This design was run with a modified .lib file in place of the original IHP SG13G2 PDK's. Gate delays, capacitances and power were changed (see the excerpt below), so these are not the results of the original IHP SG13G2. The PDK's .lef, .gds and wire RC files are unchanged.

--- src/rtl/seq_detect_arbiter.sv ---
// rtl/seq_detect_arbiter.sv - round-robin arbiter sharing one serial 4-bit pattern detector
//
// Purpose: grants one of N_REQ requesters at a time, latches its word and
// shifts it MSB-first through a 4-bit history, counting overlapping PAT
// matches. Reports the count tagged with the requester index.
//
// Ports:
//   clk        clock, all state changes on posedge
//   rst        asynchronous active-high reset
//   req        per-requester "word pending"
//   word       packed requester words, requester i at [i*WORD_W +: WORD_W]
//   gnt        one-hot pulse, requester's word was latched (first SHIFT cycle)
//   busy       high whenever the controller is not IDLE
//   done       one-cycle pulse, done_id/match_cnt are valid
//   done_id    index of the requester being reported (held until next report)
//   match_cnt  overlapping PAT occurrences in the word (held until next report)
//
// Optional feature: define SEQ_ARB_BACK2BACK_EN to let REPORT arbitrate too,
// removing the dead IDLE cycle between consecutive words.

module seq_detect_arbiter #(
  parameter int          N_REQ  = 4,
  parameter int          WORD_W = 8,
  parameter logic [3:0]  PAT    = 4'b1101
) (
  input  logic                         clk,
  input  logic                         rst,
  input  logic [N_REQ-1:0]             req,
  input  logic [N_REQ*WORD_W-1:0]      word,
  output logic [N_REQ-1:0]             gnt,
  output logic                         busy,
  output logic                         done,
  output logic [$clog2(N_REQ)-1:0]     done_id,
  output logic [$clog2(WORD_W+1)-1:0]  match_cnt
);

  localparam int IW = $clog2(N_REQ);
  localparam int CW = $clog2(WORD_W + 1);
  localparam int BW = $clog2(WORD_W);

`ifdef SEQ_ARB_BACK2BACK_EN
  localparam bit B2B = 1'b1;
`else
  localparam bit B2B = 1'b0;
`endif

  typedef enum logic [1:0] {
    IDLE   = 2'd0,
    SHIFT  = 2'd1,
    REPORT = 2'd2
  } state_t;

  state_t              state_q, state_d;
  logic [IW-1:0]       ptr_q, ptr_d;
  logic [IW-1:0]       cur_q, cur_d;
  logic [BW-1:0]       idx_q, idx_d;
  logic [3:0]          hist_q, hist_d;
  logic [CW-1:0]       acc_q, acc_d;
  logic [WORD_W-1:0]   shreg_q, shreg_d;
  logic [N_REQ-1:0]    gnt_q, gnt_d;
  logic                done_q, done_d;
  logic [IW-1:0]       done_id_q, done_id_d;
  logic [CW-1:0]       match_cnt_q, match_cnt_d;

  logic                sel_valid;
  logic [IW-1:0]       sel_idx;
  logic                grant_go;
  logic [3:0]          hist_shift;

  // Round-robin pick: first requester found scanning upward from the pointer.
  always_comb begin
    sel_valid = 1'b0;
    sel_idx   = '0;
    for (int k = 0; k < N_REQ; k++) begin
      if (!sel_valid && req[(int'(ptr_q) + k) % N_REQ]) begin
        sel_valid = 1'b1;
        sel_idx   = IW'((int'(ptr_q) + k) % N_REQ);
      end
    end
  end

  // The word is kept in a left-shifting register so the current bit is
  // always the MSB; idx_q only tracks how many bits have been consumed.
  assign hist_shift = {hist_q[2:0], shreg_q[WORD_W-1]};
  assign grant_go   = sel_valid && ((state_q == IDLE) || (B2B && (state_q == REPORT)));

  always_comb begin
    state_d     = state_q;
    ptr_d       = ptr_q;
    cur_d       = cur_q;
    idx_d       = idx_q;
    hist_d      = hist_q;
    acc_d       = acc_q;
    shreg_d     = shreg_q;
    gnt_d       = '0;
    done_d      = 1'b0;
    done_id_d   = done_id_q;
    match_cnt_d = match_cnt_q;

    case (state_q)
      SHIFT: begin
        hist_d  = hist_shift;
        shreg_d = {shreg_q[WORD_W-2:0], 1'b0};
        idx_d   = idx_q + BW'(1);
        // idx_q >= 3 means this is at least the 4th bit of the current word,
        // so the history holds no bits left over from a previous word.
        if ((hist_shift == PAT) && (idx_q >= BW'(3)) && (acc_q != {CW{1'b1}})) begin
          acc_d = acc_q + CW'(1);
        end
        if (idx_q == BW'(WORD_W - 1)) begin
          state_d     = REPORT;
          idx_d       = '0;
          done_d      = 1'b1;
          done_id_d   = cur_q;
          match_cnt_d = acc_d;
        end
      end
      REPORT: begin
        state_d = IDLE;
      end
      default: begin
        state_d = IDLE;
      end
    endcase

    if (grant_go) begin
      state_d        = SHIFT;
      shreg_d        = word[sel_idx*WORD_W +: WORD_W];
      gnt_d[sel_idx] = 1'b1;
      cur_d          = sel_idx;
      hist_d         = '0;
      acc_d          = '0;
      idx_d          = '0;
      ptr_d          = IW'((int'(sel_idx) + 1) % N_REQ);
    end
  end

  always_ff @(posedge clk or posedge rst) begin
    if (rst) begin
      state_q     <= IDLE;
      ptr_q       <= '0;
      cur_q       <= '0;
      idx_q       <= '0;
      hist_q      <= '0;
      acc_q       <= '0;
      shreg_q     <= '0;
      gnt_q       <= '0;
      done_q      <= 1'b0;
      done_id_q   <= '0;
      match_cnt_q <= '0;
    end else begin
      state_q     <= state_d;
      ptr_q       <= ptr_d;
      cur_q       <= cur_d;
      idx_q       <= idx_d;
      hist_q      <= hist_d;
      acc_q       <= acc_d;
      shreg_q     <= shreg_d;
      gnt_q       <= gnt_d;
      done_q      <= done_d;
      done_id_q   <= done_id_d;
      match_cnt_q <= match_cnt_d;
    end
  end

  assign gnt       = gnt_q;
  assign busy      = (state_q != IDLE);
  assign done      = done_q;
  assign done_id   = done_id_q;
  assign match_cnt = match_cnt_q;

endmodule

--- config.mk ---
export PLATFORM = ihp-sg13g2
export DESIGN_NAME = seq_detect_arbiter
export DESIGN_NICKNAME = d
export VERILOG_FILES = /design/src/rtl/seq_detect_arbiter.sv
export SDC_FILE = /design/constraint.sdc
export NUM_CORES = 1
export LEC_CHECK = 0
export ABC_AREA = 0
export BUFFER_PORTS_ARGS = -buffer_cell sg13g2_buf_2
export CAP_MARGIN = 40
export CORE_MARGIN = 20
export CORE_UTILIZATION = 55
export CTS_BUF_LIST = sg13g2_buf_4 sg13g2_buf_8
export DETAILED_ROUTE_END_ITERATION = 10
export GPL_TIMING_DRIVEN = 1
export LIB_FILES = /design/modified/sg13g2_stdcell_typ_1p20V_25C.lib
export PLACE_DENSITY = 0.89
export SLEW_MARGIN = 30
export SYNTH_ARGS = -nofsm -noshare
export SYNTH_HDL_FRONTEND = slang
export SYNTH_SLANG_ARGS = --single-unit
--- constraint.sdc ---
create_clock -name clk -period 2.1 [get_ports clk]
set_input_delay 0.525 -clock clk [delete_from_list [all_inputs] [get_ports clk]]
set_output_delay 0.525 -clock clk [all_outputs]
set_load 0.05 [all_outputs]
--- ihp-sg13g2_excerpts/config.mk ---
# Excerpt of ihp-sg13g2/config.mk
# The design's config.mk overrides what is set with ?=.
export DONT_USE_CELLS += \
sg13g2_lgcp_1 \
sg13g2_sighold \
sg13g2_slgcp_1 \
sg13g2_dfrbp_2
export MIN_ROUTING_LAYER    ?= Metal2
export MAX_ROUTING_LAYER    ?= Metal5
--- ihp-sg13g2_excerpts/tech.lef ---
# Excerpt of ihp-sg13g2/lef/sg13g2_tech.lef
LAYER Metal1
  TYPE ROUTING ;
  DIRECTION HORIZONTAL ;
  PITCH 0.42 ;
  WIDTH 0.16 ;
END Metal1
LAYER Metal2
  TYPE ROUTING ;
  DIRECTION VERTICAL ;
  PITCH 0.48 ;
  WIDTH 0.20 ;
END Metal2
LAYER Metal3
  TYPE ROUTING ;
  DIRECTION HORIZONTAL ;
  PITCH 0.42 ;
  WIDTH 0.20 ;
END Metal3
LAYER Metal4
  TYPE ROUTING ;
  DIRECTION VERTICAL ;
  PITCH 0.48 ;
  WIDTH 0.20 ;
END Metal4
LAYER Metal5
  TYPE ROUTING ;
  DIRECTION HORIZONTAL ;
  PITCH 0.42 ;
  WIDTH 0.20 ;
END Metal5
# Excerpt of ihp-sg13g2/lef/sg13g2_stdcell.lef
SITE CoreSite
  CLASS CORE ;
  SIZE 0.48 BY 3.78 ;
END CoreSite
--- ihp-sg13g2_excerpts/setRC.tcl ---
# Excerpt of ihp-sg13g2/setRC.tcl
# Resistance in kohm and capacitance in pF, per um of wire. Final timing uses extracted values instead.
set_layer_rc -layer Metal2 -resistance 2.53519E-03 -capacitance 1.69121E-04
set_layer_rc -layer Metal3 -resistance 1.54329E-03 -capacitance 1.82832E-04
set_layer_rc -layer Metal4 -resistance 6.31424E-04 -capacitance 1.66454E-04
set_layer_rc -layer Metal5 -resistance 6.84051E-04 -capacitance 8.57431E-05
set_wire_rc -signal -resistance 2.07259E-03 -capacitance 1.73072E-04
set_wire_rc -clock -resistance 2.48603E-03 -capacitance 1.44812E-04
--- ihp-sg13g2_excerpts/modified/cells.lib ---
/* modified .lib: these are not the original PDK's values */
/* An excerpt, not the whole library; the values are the modified ones that the flow read. It holds,
   for a selection of cell families, the type with the most total area after synthesis of run 1.
   Some cells of the worst setup path after layout of run 1 are included. Some of that path's arcs
   have their delay table, with only the index points near the path's slews and loads. Of an arc's
   conditions, only those that set its delay on the path are kept. The other tables are samples, cut
   to their first index points. Other cells, attributes and tables are omitted. */
/* /design/modified/sg13g2_stdcell_typ_1p20V_25C.lib (modified) */
library (sg13g2_stdcell_typ_1p20V_25C) {
  delay_model : table_lookup;
  capacitive_load_unit (1,pf);
  leakage_power_unit : "1pW";
  time_unit : "1ns";
  voltage_unit : "1V";
  nom_voltage : 1.2;
  power_lut_template (POWER_7x7ds1) {
    variable_1 : input_transition_time;
    variable_2 : total_output_net_capacitance;
  }
  lu_table_template (TIMING_DELAY_7x7ds1) {
    variable_1 : input_net_transition;
    variable_2 : total_output_net_capacitance;
  }
  power_lut_template (passive_POWER_7x1ds1) {
    variable_1 : input_transition_time;
  }
  cell (sg13g2_a221oi_1) {
    area : 14.5152;
    cell_leakage_power : 192.584;
    pin (Y) {
      direction : "output";
      function : "!((A1*A2)+(B1*B2)+C1)";
      timing () {
        related_pin : "A2";
        timing_sense : negative_unate;
        timing_type : combinational;
        when : "(A1 * B1 * !B2 * !C1)";
        cell_rise (TIMING_DELAY_7x7ds1) {
          index_1 ("0.0186, 0.0966");
          index_2 ("0.001, 0.0234");
          values ( \
            "0.163697, 0.439225", \
            "0.205465, 0.482728" \
          );
        }
      }
    }
    pin (A1) {
      direction : "input";
      capacitance : 0.00314454;
    }
    pin (A2) {
      direction : "input";
      capacitance : 0.00318262;
    }
    pin (B1) {
      direction : "input";
      capacitance : 0.0031;
    }
    pin (B2) {
      direction : "input";
      capacitance : 0.00320183;
    }
    pin (C1) {
      direction : "input";
      capacitance : 0.00302725;
    }
  }
  cell (sg13g2_and3_1) {
    area : 12.7008;
    cell_leakage_power : 143.729;
    pin (X) {
      direction : "output";
      function : "(A*B*C)";
      timing () {
        related_pin : "A";
        timing_sense : positive_unate;
        timing_type : combinational;
        cell_rise (TIMING_DELAY_7x7ds1) {
          index_1 ("0.0186, 0.0966");
          index_2 ("0.001, 0.0234");
          values ( \
            "0.109678, 0.20192", \
            "0.148474, 0.241338" \
          );
        }
      }
    }
    pin (A) {
      direction : "input";
      capacitance : 0.00230751;
    }
    pin (B) {
      direction : "input";
      capacitance : 0.00228811;
    }
    pin (C) {
      direction : "input";
      capacitance : 0.00229546;
    }
  }
  cell (sg13g2_buf_1) {
    area : 7.2576;
    cell_leakage_power : 91.5631;
    pin (X) {
      direction : "output";
      function : "A";
    }
    pin (A) {
      direction : "input";
      capacitance : 0.00169754;
    }
  }
  cell (sg13g2_buf_2) {
    area : 9.072;
    pin (X) {
      direction : "output";
      function : "A";
      timing () {
        related_pin : "A";
        timing_sense : positive_unate;
        timing_type : combinational;
        cell_rise (TIMING_DELAY_7x7ds1) {
          index_1 ("0.0966, 0.174, 0.3294");
          index_2 ("0.001, 0.0468, 0.078");
          values ( \
            "0.0991189, 0.174606, 0.220946", \
            "0.124797, 0.201855, 0.248266", \
            "0.16196, 0.2435, 0.289155" \
          );
        }
      }
    }
    pin (A) {
      direction : "input";
      capacitance : 0.00196444;
    }
  }
  cell (sg13g2_dfrbpq_1) {
    area : 48.9888;
    cell_leakage_power : 520.726;
    pin (Q) {
      direction : "output";
      function : "IQ";
      timing () {
        related_pin : "CLK";
        timing_sense : non_unate;
        timing_type : rising_edge;
        cell_rise (TIMING_DELAY_7x7ds1) {
          index_1 ("0.0186, 0.0966");
          index_2 ("0.001, 0.0234, 0.039");
          values ( \
            "0.15006, 0.212694, 0.254277", \
            "0.186128, 0.249314, 0.291009" \
          );
        }
      }
    }
    pin (CLK) {
      direction : "input";
      capacitance : 0.00265889;
      internal_power () {
        rise_power (passive_POWER_7x1ds1) {
          index_1 ("0.0186, 0.0966");
          values ( \
            "0.00894791, 0.00863501" \
          );
        }
      }
    }
    pin (D) {
      direction : "input";
      capacitance : 0.00136284;
    }
    pin (RESET_B) {
      direction : "input";
      capacitance : 0.00488319;
    }
    ff (IQ,IQN) {
      clear : "RESET_B'";
      clocked_on : "CLK";
      next_state : "D";
    }
  }
  cell (sg13g2_inv_1) {
    area : 5.4432;
    cell_leakage_power : 59.223;
    pin (Y) {
      direction : "output";
      function : "!(A)";
      timing () {
        related_pin : "A";
        timing_sense : negative_unate;
        timing_type : combinational;
        cell_rise (TIMING_DELAY_7x7ds1) {
          index_1 ("0.0186, 0.0966, 0.174");
          index_2 ("0.001, 0.0234, 0.039");
          values ( \
            "0.0195365, 0.0806521, 0.12173", \
            "0.0378417, 0.12101, 0.163725", \
            "0.0469863, 0.152978, 0.200675" \
          );
        }
      }
    }
    pin (A) {
      direction : "input";
      capacitance : 0.00232263;
    }
  }
  cell (sg13g2_mux2_1) {
    area : 18.144;
    cell_leakage_power : 389.216;
    pin (X) {
      direction : "output";
      function : "(!S*A0)+(S*A1)";
      timing () {
        related_pin : "S";
        timing_sense : negative_unate;
        timing_type : combinational;
        when : "(A0 * !A1)";
        cell_fall (TIMING_DELAY_7x7ds1) {
          index_1 ("0.0966, 0.174");
          index_2 ("0.001, 0.0234");
          values ( \
            "0.177152, 0.245137", \
            "0.199064, 0.266928" \
          );
        }
      }
      internal_power () {
        related_pin : "S";
        rise_power (POWER_7x7ds1) {
          index_1 ("0.0186, 0.0966");
          index_2 ("0.001, 0.0234");
          values ( \
            "0.00816909, 0.00851163", \
            "0.00808689, 0.00841206" \
          );
        }
      }
    }
    pin (A0) {
      direction : "input";
      capacitance : 0.00275274;
    }
    pin (A1) {
      direction : "input";
      capacitance : 0.00285576;
    }
    pin (S) {
      direction : "input";
      capacitance : 0.00499981;
    }
  }
  cell (sg13g2_nand2_1) {
    area : 7.2576;
    cell_leakage_power : 75.5584;
    pin (Y) {
      direction : "output";
      function : "!(A*B)";
      timing () {
        related_pin : "B";
        timing_sense : negative_unate;
        timing_type : combinational;
        cell_fall (TIMING_DELAY_7x7ds1) {
          index_1 ("0.0186, 0.0966, 0.174, 0.3294");
          index_2 ("0.001, 0.0234, 0.039");
          values ( \
            "0.038567, 0.140993, 0.211045", \
            "0.0656638, 0.181566, 0.252481", \
            "0.0813683, 0.215995, 0.290402", \
            "0.101566, 0.272345, 0.356063" \
          );
        }
      }
    }
    pin (A) {
      direction : "input";
      capacitance : 0.00305909;
    }
    pin (B) {
      direction : "input";
      capacitance : 0.00315681;
    }
  }
  cell (sg13g2_nor2_1) {
    area : 7.2576;
    cell_leakage_power : 65.5096;
    pin (Y) {
      direction : "output";
      function : "!(A+B)";
    }
    pin (A) {
      direction : "input";
      capacitance : 0.00246295;
    }
    pin (B) {
      direction : "input";
      capacitance : 0.00236444;
    }
  }
  cell (sg13g2_nor2b_2) {
    area : 12.7008;
    pin (Y) {
      direction : "output";
      function : "!(A+!B_N)";
      timing () {
        related_pin : "B_N";
        timing_sense : positive_unate;
        timing_type : combinational;
        cell_fall (TIMING_DELAY_7x7ds1) {
          index_1 ("0.0186, 0.0966");
          index_2 ("0.001, 0.0468");
          values ( \
            "0.106475, 0.197261", \
            "0.162397, 0.254778" \
          );
        }
      }
    }
    pin (A) {
      direction : "input";
      capacitance : 0.00459404;
    }
    pin (B_N) {
      direction : "input";
      capacitance : 0.00217118;
    }
  }
  cell (sg13g2_o21ai_1) {
    area : 9.072;
    cell_leakage_power : 183.628;
    pin (Y) {
      direction : "output";
      function : "!((A1+A2)*B1)";
      timing () {
        related_pin : "A1";
        timing_sense : negative_unate;
        timing_type : combinational;
        cell_rise (TIMING_DELAY_7x7ds1) {
          index_1 ("0.0186, 0.0966, 0.174");
          index_2 ("0.001, 0.0234, 0.039");
          values ( \
            "0.0661731, 0.221391, 0.327674", \
            "0.0943948, 0.253472, 0.360035", \
            "0.112745, 0.280927, 0.387881" \
          );
        }
      }
      internal_power () {
        related_pin : "B1";
        rise_power (POWER_7x7ds1) {
          index_1 ("0.0186, 0.0966, 0.174");
          index_2 ("0.001, 0.0234");
          values ( \
            "0.00122556, 0.00159721", \
            "0.00111457, 0.0014264", \
            "0.00122187, 0.00132172" \
          );
        }
      }
    }
    pin (A1) {
      direction : "input";
      capacitance : 0.0028321;
    }
    pin (A2) {
      direction : "input";
      capacitance : 0.0028061;
    }
    pin (B1) {
      direction : "input";
      capacitance : 0.00269609;
    }
  }
  cell (sg13g2_or2_1) {
    area : 9.072;
    cell_leakage_power : 120.64;
    pin (X) {
      direction : "output";
      function : "(A+B)";
      timing () {
        related_pin : "A";
        timing_sense : positive_unate;
        timing_type : combinational;
        cell_rise (TIMING_DELAY_7x7ds1) {
          index_1 ("0.0186, 0.0966, 0.174");
          index_2 ("0.001, 0.0234");
          values ( \
            "0.0518574, 0.112554", \
            "0.086048, 0.147226", \
            "0.108097, 0.170075" \
          );
        }
      }
    }
    pin (A) {
      direction : "input";
      capacitance : 0.00264156;
    }
    pin (B) {
      direction : "input";
      capacitance : 0.00245792;
    }
  }
  cell (sg13g2_xor2_1) {
    area : 14.5152;
    cell_leakage_power : 297.555;
    pin (X) {
      direction : "output";
      function : "(A^B)";
      timing () {
        related_pin : "A";
        timing_sense : non_unate;
        timing_type : combinational;
        cell_rise (TIMING_DELAY_7x7ds1) {
          index_1 ("0.0186, 0.0966, 0.174");
          index_2 ("0.001, 0.0234");
          values ( \
            "0.0552026, 0.179227", \
            "0.0820992, 0.210341", \
            "0.098559, 0.236532" \
          );
        }
      }
    }
    pin (A) {
      direction : "input";
      capacitance : 0.00488348;
    }
    pin (B) {
      direction : "input";
      capacitance : 0.00436527;
    }
  }
}
The following results are with the modified .lib, not the original.
* The excerpt's cells in the synthesized netlist of run 1 *
cells by type
  cell type         count  area (um^2)
  dfrbpq_1          35     1714.6
  mux2_1            15     272.2
  o21ai_1           16     145.2
  a221oi_1          9      130.6
  and3_1            7      88.9
  nand2_1           12     87.1
  nor2_1            11     79.8
  buf_1             8      58.1
  inv_1             9      49.0
  xor2_1            3      43.5
  buf_2             3      27.2
  or2_1             2      18.1
  nor2b_2           1      12.7
  other types (13)  52     520.7
  total             183    3247.7

* Slew, load and delay along the final worst setup path of run 1 *
With extracted wires. A load is pins plus wire; the timer also models wire resistance, so a delay can differ from the table's value at that load.

start of the path
  path kind = input to register
  input arrival = 0.5250 ns

arc by arc
  cell type  pins      edges         input wire delay (ns)  input slew (ns)  load (pF)  arc delay (ns)
  buf_2      A to X    fall to fall  0.0000                 0.0000           0.0188     0.0807
  nor2b_2    B_N to Y  fall to fall  0.0003                 0.0426           0.0096     0.1408
  a221oi_1   A2 to Y   fall to rise  0.0001                 0.0492           0.0027     0.2010
  buf_1      A to X    rise to rise  0.0000                 0.1428           0.0392     0.2183
  buf_2      A to X    rise to rise  0.0007                 0.1753           0.0423     0.1943
  mux2_1     S to X    rise to fall  0.0003                 0.1028           0.0045     0.1896
  a221oi_1   B1 to Y   fall to rise  0.0000                 0.0397           0.0039     0.1781
  nand2_1    B to Y    rise to fall  0.0000                 0.1717           0.0018     0.0859

at the end point
  data arrival time = 1.8150 ns
  required time = 2.2104 ns
  setup slack = 0.3954 ns

The following results are with the modified .lib, not the original.
==> results of run 1 <==
[how the worst min path moves through the flow]
stage                      startpoint               endpoint  slack (ns)  cells after the start
2_1_floorplan   hist_q[1]$_DFFE_PP0P_  hist_q[1]$_DFFE_PP0P_        0.26                      2
3_3_place_gp    hist_q[1]$_DFFE_PP0P_  hist_q[1]$_DFFE_PP0P_        0.27                      2
3_5_place_dp     cur_q[1]$_DFFE_PP0P_   cur_q[1]$_DFFE_PP0P_        0.29                      2
4_1_cts         hist_q[2]$_DFFE_PP0P_  hist_q[2]$_DFFE_PP0P_        0.30                      2
5_1_grt        shreg_q[7]$_DFFE_PP0P_  hist_q[0]$_DFFE_PP0P_        0.31                      2
6_report        hist_q[2]$_DFFE_PP0P_  hist_q[2]$_DFFE_PP0P_        0.30                      2
[metrics by stage]
step                hold slack [ns]  worst slack [ns]  total power, mW  cells
floorplan                     0.258             0.392             1.62    183
global placement              0.270             0.212             1.79    241
detailed placement            0.285             0.153             1.82    241
CTS                           0.301             0.387             2.12    255
global route                  0.314             0.259             2.23    255
finish                        0.301             0.395             2.10    255
[report_power, final]
part	internal, mW	total [mW]	switching (mW)
Clock	0.152	0.295	0.143
Sequential	1.02	1.12	0.0997
Combinational	0.249	0.691	0.442
[synthesized netlist by cell type, types with 2 or more instances]
cell type | number | area (um2)
nand3_1 | 6 | 54.4
dfrbpq_1 | 35 | 1710
nor2b_1 | 6 | 54.4
mux2_1 | 15 | 272
a21oi_1 | 13 | 118
buf_1 | 8 | 58.1
nand2b_1 | 6 | 54.4
nor3_1 | 4 | 36.3
xor2_1 | 3 | 43.5
and3_1 | 7 | 88.9
and2_1 | 3 | 27.2
nand4_1 | 2 | 21.8
or2_1 | 2 | 18.1
buf_2 | 3 | 27.2
nor2_2 | 4 | 43.5
a221oi_1 | 9 | 131
xnor2_1 | 2 | 29.0
o21ai_1 | 16 | 145
inv_1 | 9 | 49.0
nor2_1 | 11 | 79.8
a21o_1 | 3 | 38.1
nand2_1 | 12 | 87.1
[kinds of logic (layout without fill, tap and decap cells)]
| group | count (synthesis) | count (layout) | synth area share [%] |
|---|---|---|---|
| AND/OR/NAND/NOR | 66 | 66 | 18.8 |
| XOR/XNOR | 5 | 5 | 2.23 |
| AO/OA/AOI/OAI | 42 | 42 | 13.6 |
| multiplexers | 15 | 15 | 8.38 |
| flip-flops | 35 | 35 | 52.8 |
| buffers and inverters | 20 | 92 | 4.13 |
[registers in the layout, summed over array words and instances (netlist names)]
name	count
hist_q	3
acc_q	4
gnt	4
state_q	2
cur_q	2
idx_q	3
done_id	2
shreg_q	8
ptr_q	2
match_cnt	4
done	1
[metal layers]
layer   track usage [%]  share of wire (%)  routed length (um)  up-vias
Metal2             15.5                 50                3010      671
Metal3             10.7                 49                2900       15
Metal5                0                  0                   0        -
Metal4           0.0344                1.0                  60        0
Metal1                -                  -                   -      811
[layout make-up]
| class | instances | area share, % |
|---|---|---|
| Sequential cell | 35 | 43.3 |
| Multi-Input combinational cell | 128 | 35.4 |
| Timing Repair Buffer | 69 | 14.9 |
| Clock buffer | 14 | 5.14 |
| Inverter | 9 | 1.24 |
[worst min-delay path, cell delays in order, from the launching register on]
cell and delay, ns:
dfrbpq_1 0.18, nand3_1 0.05, o21ai_1 0.04
==> impl_metrics.py, run 1 <==
metrics = {
    "cells_and_area": {
        "layout_common_cells": "buf_2 (50), dfrbpq_1 (35), buf_1 (19), o21ai_1 (16), mux2_1 (15)",
        "n_fill_cell": 261,
        "layout_commonest_cell": "buf_2",
        "insertedDiodeCount": 0,
        "layout.nets": 290,
        "multi_input_area_um2": 1400,
        "drive_above_1_share_pct": 27.5,
        "seqCellArea_um2": 1710,
        "final_area_um2": 3960,
        "area_growth_pct": 21.8,
        "fin_util_pct": 72.2,
    },
    "timing": {
        "report.final.slew_viol_count": 0,
        "final.setup_skew_ns": 0.00516,
        "finalSetupViolations": 0,
        "min_period_over_period_pct": 81.2,
        "max_slew.worst_pin.slew_ns": 0.335,
        "fanout_violations": 0,
        "relSlewSlack_pct": 86.7,
        "rsz0062_at_grt": "no",
        "tns_ns": 0,
        "hold_viol": 0,
        "fmax_mhz": 587,
        "period_needed_ns": 1.70,
    },
    "logic_synthesis": {
        "synth_seq_cells": 35,
        "syn_area_per_cell_um2": 17.7,
        "ys.flop_type": "dfrbpq_1",
        "synth_cells": 183,
        "seq_area_frac_synth_pct": 52.8,
        "syn-num-nets": 221,
        "ys_types": 26,
        "syn_area_um2": 3250,
        "ys_warn_count": 1,
    },
    "clock_tree": {
        "cts_sinks": 35,
        "cts_made_buffers": 9,
        "clock_latency_ns": 0.22,
        "cts_tree": "built",
        "cts_resized": 0,
        "cts_setup_buffers": 0,
        "cts_hold_buf": 0,
        "h-tree-depth": 3,
        "clk_pin_slew_ns": 0.04,
        "cts-root-buf": "buf_4",
        "cts.path.max_buffers": 2,
    },
    "global_route": {
        "grt_max_degree": 9,
        "grt_pass1_vias": 1608,
        "grt_pass1_wl_um": 9770,
        "track_usage_pct": 6.41,
        "gr-total-overflow": 0,
        "antenna_found_initial": 0,
    },
    "placement": {
        "dpl-instance-area_um2": 3750,
        "place_congestion": 0.603,
        "hpwlAfterDp_um": 4720,
        "port_buffers": 49,
    },
    "critical_path": {
        "crit_required_ns": 2.21,
        "startpoint_type": "input port",
        "slowest_stage": "buf_1",
        "slowest_delay_ns": 0.22,
        "worst-path-max-fanout": 8,
        "worstSetupPathDepth": 8,
        "critPathLaunch": "req[2]",
        "rr_worst_depth": 7,
        "r2r_slack_ns": 0.54,
        "crit_type": "in -> reg",
        "cp.buffers_inverters": 3,
        "r2r_end": "shreg_q[7]$_DFFE_PP0P_",
        "crit_end": "shreg_q[7]$_DFFE_PP0P_",
        "cpLargestDelayFamily": "buffers and inverters",
        "critPathArrivalTime_ns": 1.82,
        "r2r-start": "ptr_q[1]$_DFFE_PP0P_",
        "cp_cell_sequence": "buf_2 -> nor2b_2 -> a221oi_1 -> buf_1 -> buf_2 -> mux2_1 -> a221oi_1 -> nand2_1",
        "worst_setup_path_end_kind": "flip-flop",
    },
    "drt": {
        "ant_nets": 0,
        "wl_per_cell_um": 23.4,
        "wirelength_um": 5970,
        "route.detailed.drc": 0,
        "viasPerCell": 5.87,
        "first_pass_iters": 4,
        "first_iter_violations": 88,
        "vias": 1497,
    },
    "power_and_ir_drop": {
        "total_leakage_power_nw": 130,
        "peakVddDrop_uv": 3350,
        "p_per_area_nw_per_um2": 532,
    },
    "die": {
        "fp.dieW_um": 117,
        "nWellTaps": 0,
        "core_um2": 5480,
        "top_level_ports": 50,
        "die_y_um": 117,
        "num_rows": 19,
        "initial_core_util_pct": 59.3,
        "fp.dieArea_um2": 13700,
    },
    "run": {
        "drv_cap": 0,
    },
    "outcome": {
        "status": "finished, final reports clean",
    },
    "hold_path": {
        "min_path_type": "reg -> reg",
    },
}
Note: power is estimated with default switching activity, not from simulation.
==> run 2, diff against run 1 <==
--- a/config.mk
+++ b/config.mk
@@ -5,7 +5,7 @@
 export SDC_FILE = /design/constraint.sdc
 export NUM_CORES = 1
 export LEC_CHECK = 0
-export ABC_AREA = 0
+export ABC_AREA = 1
 export BUFFER_PORTS_ARGS = -buffer_cell sg13g2_buf_2
 export CAP_MARGIN = 40
 export CORE_MARGIN = 20
@@ -14,7 +14,7 @@
 export DETAILED_ROUTE_END_ITERATION = 10
 export GPL_TIMING_DRIVEN = 1
 export LIB_FILES = /design/modified/sg13g2_stdcell_typ_1p20V_25C.lib
-export PLACE_DENSITY = 0.89
+export PLACE_DENSITY = 0.87
 export SLEW_MARGIN = 30
 export SYNTH_ARGS = -nofsm -noshare
 export SYNTH_HDL_FRONTEND = slang
==> constraint.sdc (replaced) <==
create_clock -name clk -period 1.7 [get_ports clk]
set_input_delay 0.425 -clock clk [delete_from_list [all_inputs] [get_ports clk]]
set_output_delay 0.425 -clock clk [all_outputs]
set_load 0.05 [all_outputs]
The following results are with the modified .lib, not the original.
==> run 2 against run 1 <==
  * Worst hold slack worse by 0.019 ns
  * Critical path depth is 9 higher
  * Combinational power grew to 2.6 times the previous value
  * Critical endpoint is now shreg_q[1]$_DFFE_PP0P_
  * First-iteration DRC count is 20% higher
  * Setup slack worse by 0.35 ns
  * Global-route usage is 0.28 points higher
==> impl_metrics.py, run 2 <==
metrics = {
    "outcome": {
        "status": "finished, final reports clean",
    },
    "timing": {
        "fmax_mhz": 604,
        "timing.final.ws_setup_ns": 0.0432,
        "whs_ns": 0.282,
        "fanout_violations": 0,
        "hold_viol": 0,
        "finalSetupViolations": 0,
        "max_slew.worst_pin.slew_ns": 0.291,
        "min_period_over_period_pct": 97.5,
        "relSlewSlack_pct": 88.4,
        "period_needed_ns": 1.66,
        "final.setup_skew_ns": 0.00677,
        "report.final.slew_viol_count": 0,
    },
    "die": {
        "initial_core_util_pct": 57.6,
        "core_um2": 6520,
        "die_y_um": 123,
        "nWellTaps": 0,
        "fp.dieW_um": 123,
        "top_level_ports": 50,
        "fp.dieArea_um2": 15000,
        "num_rows": 21,
    },
    "logic_synthesis": {
        "netlist.area_leader.share_pct": 45.7,
        "syn_area_per_cell_um2": 13.8,
        "ys_top_cells_by_count": "nand2_1 (79), nand3_1 (39), o21ai_1 (38)",
        "ys_types": 22,
        "ys.flop_type": "dfrbpq_1",
        "ys_top_cells_by_area": "dfrbpq_1 (46%), nand2_1 (15%), nand3_1 (9.4%), o21ai_1 (9.2%), inv_1 (5.4%)",
        "syn_area_um2": 3750,
        "synth_seq_cells": 35,
        "ys_warn_count": 1,
        "seq_area_frac_synth_pct": 45.7,
        "yosys.area.top_type": "dfrbpq_1",
        "synth_cells": 273,
        "syn-num-nets": 311,
        "synth_most_common_cell": "nand2_1",
    },
    "critical_path": {
        "rr_worst_depth": 17,
        "worst-path-max-fanout": 8,
        "crit_type": "reg -> reg",
        "cp_cell_sequence": "buf_8 -> nand2_1 -> o21ai_1 -> buf_2 -> nand2_2 -> nand2_2 -> inv_2 -> nand2_1 -> inv_1 -> o21ai_1 -> buf_2 -> inv_4 -> buf_2 -> nand3_1 -> nand2_1 -> o21ai_1 -> nand2b_1",
        "r2r_end": "shreg_q[1]$_DFFE_PP0P_",
        "critPathArrivalTime_ns": 1.77,
        "startpoint_type": "flip-flop",
        "crit_required_ns": 1.81,
        "cp.buffers_inverters": 7,
        "cpLargestDelayFamily": "buffers and inverters",
        "worst_setup_path_end_kind": "flip-flop",
        "slowest_delay_ns": 0.22,
        "slowest_stage": "dfrbpq_2",
        "r2r-start": "ptr_q[0]$_DFFE_PP0P_",
        "r2r_slack_ns": 0.04,
    },
    "clock_tree": {
        "cts_sinks": 35,
        "cts.path.max_buffers": 2,
        "clk_pin_slew_ns": 0.04,
        "cts_made_buffers": 9,
        "cts-root-buf": "buf_4",
        "cts_tree": "built",
        "h-tree-depth": 3,
        "clock_latency_ns": 0.22,
    },
    "cells_and_area": {
        "largest_register_ffs": 8,
        "largest_register": "shreg_q",
        "layout_commonest_cell": "nand2_1",
        "layout.nets": 392,
        "insertedDiodeCount": 0,
        "drive_above_1_share_pct": 25.2,
        "fin_util_pct": 69.0,
        "final_cells": 357,
        "layout_common_cells": "nand2_1 (76), buf_2 (56), nand3_1 (39), o21ai_1 (38), inv_1 (36)",
        "area_growth_pct": 19.8,
        "final_area_um2": 4500,
    },
    "power_and_ir_drop": {
        "pwr-share-clk_pct": 10.3,
        "switchingPower_mw": 1.51,
        "p_int_mw": 2.07,
        "sequentialPowerShare_pct": 38.6,
        "total_leakage_power_nw": 169,
        "peakVddDrop_uv": 11600,
        "switching_share_pct": 42.2,
        "combPwrFrac_pct": 51.1,
        "p_per_area_nw_per_um2": 796,
    },
    "global_route": {
        "grt_pass1_wl_um": 11500,
        "track_usage_pct": 6.68,
        "grt_max_degree": 9,
        "antenna_found_initial": 0,
        "grt_pass1_vias": 1924,
        "gr-total-overflow": 0,
    },
    "placement": {
        "dpl.cell_count": 338,
        "dpl-instance-area_um2": 4190,
        "dp_slack_ns": -0.104,
        "hpwlAfterDp_um": 5840,
        "port_buffers": 49,
        "place_congestion": 0.586,
    },
    "hold_path": {
        "holdPathStages": 2,
        "hp-start": "done_id[1]$_DFFE_PP0P_",
        "min_path_type": "reg -> reg",
        "min_to": "done_id[1]$_DFFE_PP0P_",
    },
    "drt": {
        "route.detailed.drc": 0,
        "wl_per_cell_um": 20.1,
        "vias": 1975,
        "first_pass_iters": 4,
        "ant_nets": 0,
        "first_iter_violations": 106,
        "viasPerCell": 5.53,
        "wirelength_um": 7190,
    },
    "run": {
        "drv_cap": 0,
    },
}
-- run 2: cell types whose count changed after synthesis, moves of 7 or more --
cell | previous run | this run
a21oi_1 | 13 | 0
o21ai_1 | 16 | 38
nand3_1 | 6 | 39
nand2_1 | 12 | 79
inv_1 | 9 | 37
mux2_1 | 15 | 2
a221oi_1 | 9 | 0
and3_1 | 7 | 0
-- run 2: cell type report --
cell class	instances	area [um2]
Fill cell	316	2020
Inverter	42	243
Timing Repair Buffer	80	731
Clock buffer	14	203
Sequential cell	35	1720
Multi-Input combinational cell	186	1600
-- run 2: routing by layer --
metal   wire (um)  global-route usage [%]  vias to the layer above
Metal5          0                       0                        -
Metal4        244                       0                        0
Metal3       3210                    10.8                       50
Metal2       3740                    16.6                      863
Metal1          -                       -                     1062
-- run 2: worst max path at each step --
stage	to	slack, ns	cells past startpoint	startpoint
global route	shreg_q[0]$_DFFE_PP0P_	-0.12	17	ptr_q[0]$_DFFE_PP0P_
global placement	shreg_q[6]$_DFFE_PP0P_	-0.005	12	req[2]
CTS	shreg_q[1]$_DFFE_PP0P_	0.02	16	ptr_q[0]$_DFFE_PP0P_
finish	shreg_q[1]$_DFFE_PP0P_	0.04	17	ptr_q[0]$_DFFE_PP0P_
detailed placement	shreg_q[1]$_DFFE_PP0P_	-0.10	14	req[2]
floorplan	shreg_q[3]$_DFFE_PP0P_	0.15	14	req[2]
-- run 2: logic make-up (layout without fill, tap and decap cells) --
kind of cell              Yosys count  in the layout  share of synthesized area [%]
DFF                                35             35                           45.7
xor gates and xnor gates            4              4                           1.55
buffers and inverters              52            136                           12.0
and+or+nand+nor                   141            141                           30.3
AOI/OAI and AO/OA                  39             39                           9.47
muxes                               2              2                          0.967
-- run 2: worst min-delay path, cell delays in order, from the launching register on --
cell      delay [ns]
dfrbpq_1        0.17
nand2_1         0.04
o21ai_1         0.04
-- run 2: repair_timing --
action | CTS | global route
setup endpoints to repair | 0 | 13
setup buffers | 0 | 5
resized for setup | 0 | 13
hold buffers | 0 | 0
-- run 2: power groups by stage --
stage                     registers (mW)  clock network [mW]  logic, mW
final                               1.38               0.367       1.83
after floorplan                     1.51                   0       1.32
after detailed placement            1.40                   0       1.71
after CTS                           1.39               0.377       1.71
after global routing                1.41               0.406       2.07
after global placement              1.39                   0       1.65
-- run 2: through the flow --
stage / TNS [ns] / power (mW)
CTS: 0 / 3.48
floorplan: 0 / 2.83
global route: -0.592 / 3.88
finish: 0 / 3.58
global placement: -0.00694 / 3.03
detailed placement: -0.570 / 3.10
